**src/rtl/gpio_pkg.sv**
```systemverilog
// Shared constants for the GPIO bank: register map and bus data width.
package gpio_pkg;

    localparam int unsigned BUS_DW = 32;

    localparam logic [1:0] GPIO_DATA       = 2'd0;
    localparam logic [1:0] GPIO_DIR        = 2'd1;
    localparam logic [1:0] GPIO_IRQ_EN     = 2'd2;
    localparam logic [1:0] GPIO_IRQ_STATUS = 2'd3;

endpackage

```
**src/rtl/gpio_in_cond.sv**
```systemverilog
// Per-pin input conditioning: synchroniser, optional debounce (GPIO_DEBOUNCE_EN),
// previous-value register and rising-edge pulse.
module gpio_in_cond #(
    parameter int unsigned SYNC_STAGES     = 2,
    parameter int unsigned DEBOUNCE_CYCLES = 16
) (
    input  logic clk,
    input  logic rst,
    input  logic pin_i,
    output logic val_o,
    output logic rise_c
);

    logic [SYNC_STAGES-1:0] sync_q;
    logic                   sync_c;
    logic                   cond_c;
    logic                   prev_q;

    always_ff @(posedge clk or posedge rst) begin
        if (rst) begin
            sync_q <= '0;
        end else begin
            sync_q <= {sync_q[SYNC_STAGES-2:0], pin_i};
        end
    end

    assign sync_c = sync_q[SYNC_STAGES-1];

`ifdef GPIO_DEBOUNCE_EN
    localparam int unsigned CNT_W = (DEBOUNCE_CYCLES > 2) ? $clog2(DEBOUNCE_CYCLES) : 1;

    logic [CNT_W-1:0] cnt_q, cnt_d;
    logic             deb_q, deb_d;

    // Accept a new level only after it has differed for DEBOUNCE_CYCLES consecutive cycles.
    always_comb begin
        cnt_d = cnt_q;
        deb_d = deb_q;
        if (sync_c == deb_q) begin
            cnt_d = '0;
        end else if (cnt_q == CNT_W'(DEBOUNCE_CYCLES - 1)) begin
            deb_d = sync_c;
            cnt_d = '0;
        end else begin
            cnt_d = cnt_q + CNT_W'(1);
        end
    end

    always_ff @(posedge clk or posedge rst) begin
        if (rst) begin
            cnt_q <= '0;
            deb_q <= 1'b0;
        end else begin
            cnt_q <= cnt_d;
            deb_q <= deb_d;
        end
    end

    assign cond_c = deb_q;
`else
    localparam int unsigned unused_debounce_cycles = DEBOUNCE_CYCLES;

    assign cond_c = sync_c;
`endif

    always_ff @(posedge clk or posedge rst) begin
        if (rst) begin
            prev_q <= 1'b0;
        end else begin
            prev_q <= cond_c;
        end
    end

    assign val_o  = cond_c;
    assign rise_c = cond_c & ~prev_q;

endmodule

```
**src/rtl/gpio_bank.sv**
```systemverilog
// Four-register GPIO port with direction, output latch, synchronised readback and
// rising-edge interrupts. Optional per-pin debounce under GPIO_DEBOUNCE_EN.
module gpio_bank
    import gpio_pkg::*;
#(
    parameter int unsigned NUM_GPIO        = 8,
    parameter int unsigned SYNC_STAGES     = 2,
    parameter int unsigned DEBOUNCE_CYCLES = 16
) (
    input  logic                clk,
    input  logic                rst,
    input  logic                stb,
    input  logic                we,
    input  logic [1:0]          addr,
    input  logic [BUS_DW-1:0]   data_in,
    output logic [BUS_DW-1:0]   data_out,
    output logic                ack,
    input  logic [NUM_GPIO-1:0] io_in,
    output logic [NUM_GPIO-1:0] io_out,
    output logic [NUM_GPIO-1:0] io_t,
    output logic                irq
);

    logic [NUM_GPIO-1:0] pin_val_c;
    logic [NUM_GPIO-1:0] rise_c;

    for (genvar g = 0; g < NUM_GPIO; g++) begin : g_pin
        gpio_in_cond #(
            .SYNC_STAGES     (SYNC_STAGES),
            .DEBOUNCE_CYCLES (DEBOUNCE_CYCLES)
        ) u_in_cond (
            .clk    (clk),
            .rst    (rst),
            .pin_i  (io_in[g]),
            .val_o  (pin_val_c[g]),
            .rise_c (rise_c[g])
        );
    end

    logic [NUM_GPIO-1:0] out_q, out_d;
    logic [NUM_GPIO-1:0] dir_q, dir_d;
    logic [NUM_GPIO-1:0] tri_q, tri_d;
    logic [NUM_GPIO-1:0] en_q, en_d;
    logic [NUM_GPIO-1:0] st_q, st_d;
    logic [BUS_DW-1:0]   rdata_q, rdata_d;
    logic                ack_q, ack_d;
    logic                irq_q, irq_d;

    logic                wr_c;
    logic                rd_c;
    logic [NUM_GPIO-1:0] wdata_c;
    logic [NUM_GPIO-1:0] w1c_c;
    logic                unused_data_in;

    assign wr_c           = stb & we;
    assign rd_c           = stb & ~we;
    assign wdata_c        = data_in[NUM_GPIO-1:0];
    assign unused_data_in = ^data_in;
    assign w1c_c          = (wr_c && addr == GPIO_IRQ_STATUS) ? wdata_c : '0;

    // Register writes, W1C with edge-set priority, and read-data capture.
    always_comb begin
        out_d   = out_q;
        dir_d   = dir_q;
        tri_d   = tri_q;
        en_d    = en_q;
        rdata_d = rdata_q;
        ack_d   = stb;
        irq_d   = |(st_q & en_q);
        st_d    = (st_q & ~w1c_c) | (rise_c & en_q);

        if (wr_c) begin
            case (addr)
                GPIO_DATA: out_d = wdata_c;
                GPIO_DIR: begin
                    dir_d = wdata_c;
                    tri_d = ~wdata_c;
                end
                GPIO_IRQ_EN: en_d = wdata_c;
                default: ;
            endcase
        end

        if (rd_c) begin
            case (addr)
                GPIO_DATA:       rdata_d = BUS_DW'(pin_val_c);
                GPIO_DIR:        rdata_d = BUS_DW'(dir_q);
                GPIO_IRQ_EN:     rdata_d = BUS_DW'(en_q);
                GPIO_IRQ_STATUS: rdata_d = BUS_DW'(st_q);
                default:         rdata_d = '0;
            endcase
        end
    end

    always_ff @(posedge clk or posedge rst) begin
        if (rst) begin
            out_q   <= '0;
            dir_q   <= '0;
            tri_q   <= '1;
            en_q    <= '0;
            st_q    <= '0;
            rdata_q <= '0;
            ack_q   <= 1'b0;
            irq_q   <= 1'b0;
        end else begin
            out_q   <= out_d;
            dir_q   <= dir_d;
            tri_q   <= tri_d;
            en_q    <= en_d;
            st_q    <= st_d;
            rdata_q <= rdata_d;
            ack_q   <= ack_d;
            irq_q   <= irq_d;
        end
    end

    assign io_out   = out_q;
    assign io_t     = tri_q;
    assign data_out = rdata_q;
    assign ack      = ack_q;
    assign irq      = irq_q;

endmodule

```
**config.mk**
```make
export PLATFORM = asap7
export DESIGN_NAME = gpio_bank
export DESIGN_NICKNAME = d
export VERILOG_FILES = /design/src/rtl/gpio_pkg.sv /design/src/rtl/gpio_in_cond.sv /design/src/rtl/gpio_bank.sv
export SDC_FILE = /design/constraint.sdc
export NUM_CORES = 1
export LEC_CHECK = 0
export BUFFER_PORTS_ARGS = -buffer_cell BUFx2_ASAP7_75t_R
export CAP_MARGIN = 5
export CORE_ASPECT_RATIO = 1.5
export CORE_MARGIN = 1.5
export CORE_UTILIZATION = 45
export CORNER = BC
export CTS_CLUSTER_SIZE = 16
export DETAILED_ROUTE_END_ITERATION = 6
export GPL_ROUTABILITY_DRIVEN = 0
export PLACE_DENSITY = 0.7
export SYNTH_ARGS = -nofsm -noshare
export SYNTH_HDL_FRONTEND = slang
export SYNTH_SLANG_ARGS = --single-unit
```
**constraint.sdc**
```tcl
# times in ps, capacitances in fF
create_clock -name clk -period 220 [get_ports clk]
set_input_delay 22 -clock clk [delete_from_list [all_inputs] [get_ports clk]]
set_output_delay 22 -clock clk [all_outputs]
set_load 2 [all_outputs]
```
# Word level (Yosys, flattened, before mapping)

Index checks and enable logic that the tools add are counted.
Widths: inputs -> output; s select.

Add/subtract/negate cells: 0
Multiply operators: 0
Div/mod/pow operators: 0
Order comparisons: 0
Equal/unequal tests: 3
Shift operators: 0
Muxes and demuxes: 2
Bitwise logic cells: 25
Reduce and logical (&&, ||, !) cells: 6

Operators with widths:

| operator           | count |
|---|---|
| $pmux 32 s4        | 1 |
| $and 8x8->8        | 3 |
| $not 8->8          | 2 |
| $and 1x1->1        | 10 |
| $not 1->1          | 9 |
| $mux 8             | 1 |
| $or 8x8->8         | 1 |
| $reduce_or 8->1    | 1 |
| $reduce_and 2->1   | 3 |
| $eq 2x2->1 const B | 2 |
| $eq 2x1->1 const B | 1 |
| $logic_not 2->1    | 1 |
| $logic_and 1x1->1  | 1 |

Register bits after elaboration: 98
Bits in latches: 0
Bits in writable memories: 0
Bits in read-only memories: 0
Bits of input ports: 46
Word-level logic and storage cells: 60
Memories kept: 0

# Longest topological paths before layout

Depth in word-level cells: 6
Depth in mapped cells: 5

# By module

Synthesis repeated with hierarchy kept, for this count alone.

Cells, all modules: 335
Area, all modules: 49.966 um^2

By module, submodules not included:

| module       | instances | cells an instance | area an instance (um^2) |
|---|---|---|---|
| gpio_bank    | 1         | 271               | 38.068 |
| gpio_in_cond | 8         | 8                 | 1.487 |

# Worst setup path before layout

No wires, ideal clock.

Path kind: input to register
Start point: in addr[1]
End point: reg rdata_q[0], in the netlist data_out[0]
Library setup time: 14.8 ps
Data arrival time: 103.7 ps
Required time: 205.2 ps
Path slack: 101.5 ps
Cell stages on the path: 5
Path buffers: 2
Path through: BUFx6f > BUFx3 > NAND2x1 > OA211x2 > OA31x2

Longest elaborated chain between the ends: 2
Elaborated cells on any way between the ends: 5

RTL lines:

| what                                     | RTL line         | RTL |
|---|---|---|
| start: declaration                       | gpio_bank.sv:14  | `input logic [1:0] addr,` |
| $eq 2x2->1, or another cell as far along | gpio_bank.sv:85  | `case (addr)` |
| $pmux 32 s4 (*)                          | gpio_bank.sv:85  |  |
| end signal: assignment                   | gpio_bank.sv:111 | `rdata_q <= rdata_d;` |
| end: declaration                         | gpio_bank.sv:45  | `logic [BUS_DW-1:0] rdata_q, rdata_d;` |

Every way passes the cells marked *; elsewhere a longest branch is shown, timed or not. The select of a mux whose other input is x is not followed.
A chain may end at the register's enable or synchronous reset.

# Worst setup path in the final report

Start point: reg tri_q[0], in the netlist io_t[0]
End point: out io_t[0]

RTL lines:

| what                     | RTL line         | RTL |
|---|---|---|
| start: declaration       | gpio_bank.sv:42  | `logic [NUM_GPIO-1:0] tri_q, tri_d;` |
| start signal: assignment | gpio_bank.sv:108 | `tri_q <= tri_d;` |
| end: declaration         | gpio_bank.sv:20  | `output logic [NUM_GPIO-1:0] io_t,` |

No word-level cell between the ends.

==> flow_metrics.py <==
metrics = {
    "clock_tree": {
        "max-clock-path-buffers": 2,
        "cts-htree-levels": 3,
        "cts_made_buffers": 9,
        "clock_latency_ps": 46,
        "path_clk_slew_ps": 17,
        "hold_buffers": 33,
        "clockRootBuffer": "BUFx4",
        "cts_tree": "built",
        "postCtsSetupRepairBufs": 0,
        "cts_sinks": 74,
        "post_cts_resized": 0,
    },
    "placement": {
        "place_ws_ps": 57.1,
        "dp.cells": 531,
        "placed_area_um2": 58.0,
        "numPortBuffers": 47,
        "dp.final_hpwl_um": 718,
    },
    "synth": {
        "synth_seq_cells": 74,
        "ys_seq_area_share_pct": 55.9,
        "ys_warn_count": 1,
        "syn_avg_cell_area_um2": 0.154,
        "yosys.area.top_type": "DFFASRHQNx1",
        "synth_commonest_cells": "74 x DFFASRHQNx1, 67 x INVx1, 30 x BUFx2",
        "synthArstFlopShare_pct": 100,
        "syn_area_um2": 50.2,
        "yosys-top-cells-area": "DFFASRHQNx1 56%, INVx1 5.8%, OA21x2 4.9%",
        "synth_top_area_share_pct": 55.9,
        "yosysMostFrequentCell": "DFFASRHQNx1",
        "ys_types": 26,
        "ys.flop_type": "DFFASRHQNx1",
        "synthCells": 327,
    },
    "timing": {
        "worstMarginPinSlew_ps": 113,
        "period_minus_slack_ps": 141,
        "clock_skew_ps": 2.41,
        "worst_slack_ps": 79.4,
        "final.setup.tns_ps": 0,
        "rsz0062_at_grt": "false",
        "hold_violations": 0,
        "timing.final.max_slew_violations": 0,
        "period_share_pct": 63.9,
        "maxSlewHeadroom_pct": 64.8,
        "setup-violations-final": 0,
        "max_freq_ghz": 7.11,
    },
    "power_and_ir_drop": {
        "power_density_nw_per_um2": 19900,
        "power_mw": 1.24,
        "sequentialPowerShare_pct": 46.2,
        "pwr-share-clk_pct": 29.0,
        "combPwrFrac_pct": 24.8,
        "power.leakage_nw": 26.0,
        "intPower_mw": 0.863,
        "power_switching_share_pct": 30.3,
        "ir_drop_mv": 4.85,
        "power.switching_mw": 0.375,
    },
    "floorplan": {
        "die_width_um": 11.6,
        "num_rows": 47,
        "floorplan.die_area_um2": 185,
        "die_h_um": 15.9,
        "top_level_ports": 96,
        "core_area_um2": 109,
        "start_util_pct": 46.1,
    },
    "worst_setup_path": {
        "crit_path_end_kind": "primary output",
        "reg2reg_from": "en_q[6]",
        "worstRegToRegCells": 3,
        "path_class": "flop to primary output",
        "r2r_setup_slack_ps": 105,
        "slowest_delay_ps": 47,
        "critical_path_arrival_ps": 119,
        "slowest_stage": "DFFASRHQNx1",
        "worst-path-max-fanout": 2,
        "crit_chain": "INVx1 > BUFx2",
        "r2r-end": "irq",
        "cp.required_ps": 198,
        "startpoint_type": "flop",
    },
    "detailed_routing": {
        "routedWlPerCell_um": 1.67,
        "ant_nets": 0,
        "viasPerCell": 5.76,
        "vias": 3347,
        "drt_iter0_markers": 94,
        "drt_first_pass_iters": 4,
        "wirelength_um": 973,
        "drc": 0,
    },
    "final_layout": {
        "fin_cells": 581,
        "num_antenna_cells": 0,
        "nNetsFinal": 528,
        "final_cell_area_um2": 62.3,
        "area_growth_pct": 24.1,
        "fill_cells": 617,
        "drive_above_1_share_pct": 32.6,
    },
    "global_routing": {
        "grt_pass1_wl_um": 1560,
        "use_m3_pct": 14.9,
        "grt_use_m2_pct": 12.7,
        "grt_max_degree": 36,
        "top_usage_layer": "M3",
        "grt_overflow_total": 0,
        "grt_usage_pct": 6.65,
        "grt_util_m4_pct": 2.06,
        "first_global_vias": 3170,
    },
    "hold_path": {
        "hold_class": "primary input to async pin",
    },
    "run": {
        "drv_cap": 0,
    },
    "outcome": {
        "status": "finished clean",
    },
}
-- metrics by stage --
step                hold slack [ps]  util [%]
floorplan                      12.0         -
global placement               23.0      53.2
detailed placement             23.1      53.2
CTS                           0.617      57.1
global route                   5.81      57.2
finish                         7.56      57.2
-- how the worst max path moves through the flow --
stage / start / endpoint / depth (start not counted)
finish: io_t[0] / io_t[0] / 2
global route: io_t[2] / io_t[2] / 2
floorplan: rst / io_t[0] / 1
global placement: addr[1] / data_out[6] / 5
CTS: io_t[2] / io_t[2] / 2
detailed placement: addr[1] / data_out[6] / 5
-- power by group through the flow --
stage	Sequential (mW)	Combinational [mW]	Clock [mW]
after floorplan	0.581	0.234	0
after global placement	0.583	0.291	0
after detailed placement	0.584	0.294	0
after CTS	0.572	0.307	0.366
after global routing	0.575	0.324	0.382
final	0.572	0.307	0.359
-- registers in the layout, indices dropped and copies added, names as in the netlist --
signal                  flops
g_pin.u_in_cond.sync_q     16
irq                         1
ack                         1
g_pin.u_in_cond.prev_q      8
en_q                        8
data_out                    8
dir_q                       8
io_out                      8
io_t                        8
st_q                        8
-- layer usage --
metal	wire, µm	up-vias
M5	42	0
M6	0	0
M1	-	1268
M7	0	-
M2	325	1817
M3	522	215
M4	82	47
-- kinds of logic (layout without fill, tap and decap cells) --
family                 Yosys count  in the layout  share of synthesized area [%]
DFF                             74             74                           55.9
other                            2             98                          0.174
AOI/OAI and AO/OA               76             76                           18.2
buffers and inverters          109            173                           12.7
and+or+nand+nor                 66             66                           13.0
-- critical path, delay by kind of cell (launching register included) --
| family | cells | cell delay [ps] |
|---|---|---|
| DFF | 1 | 47 |
| buffers and inverters | 2 | 24 |
-- placed cells by master (no fill, tap or decap), drive strengths merged, types with 9 or more instances in the layout --
cell type / netlist / final
TIELO: 1 / 24
TIEHI: 1 / 74
OA211: 16 / 16
OR4: 17 / 17
OR3: 9 / 9
AND4: 9 / 9
BUF: 39 / 100
DFFASRHQN: 74 / 74
NAND2: 26 / 26
OA21: 24 / 24
INV: 70 / 73
-- area by class of cell --
type / count / area [µm²] / share of cell area (%)
Clock buffer: 13 / 1.57 / 2.53
Clock inverter: 3 / 0.248 / 0.398
Sequential cell: 74 / 28.1 / 45.0
Multi-Input combinational cell: 142 / 15.7 / 25.2
Timing Repair Buffer: 87 / 6.55 / 10.5
Tap cell: 94 / 2.74 / 4.40
Tie cell: 98 / 4.29 / 6.88
Inverter: 70 / 3.15 / 5.06
(Power assumes the default switching activity.)
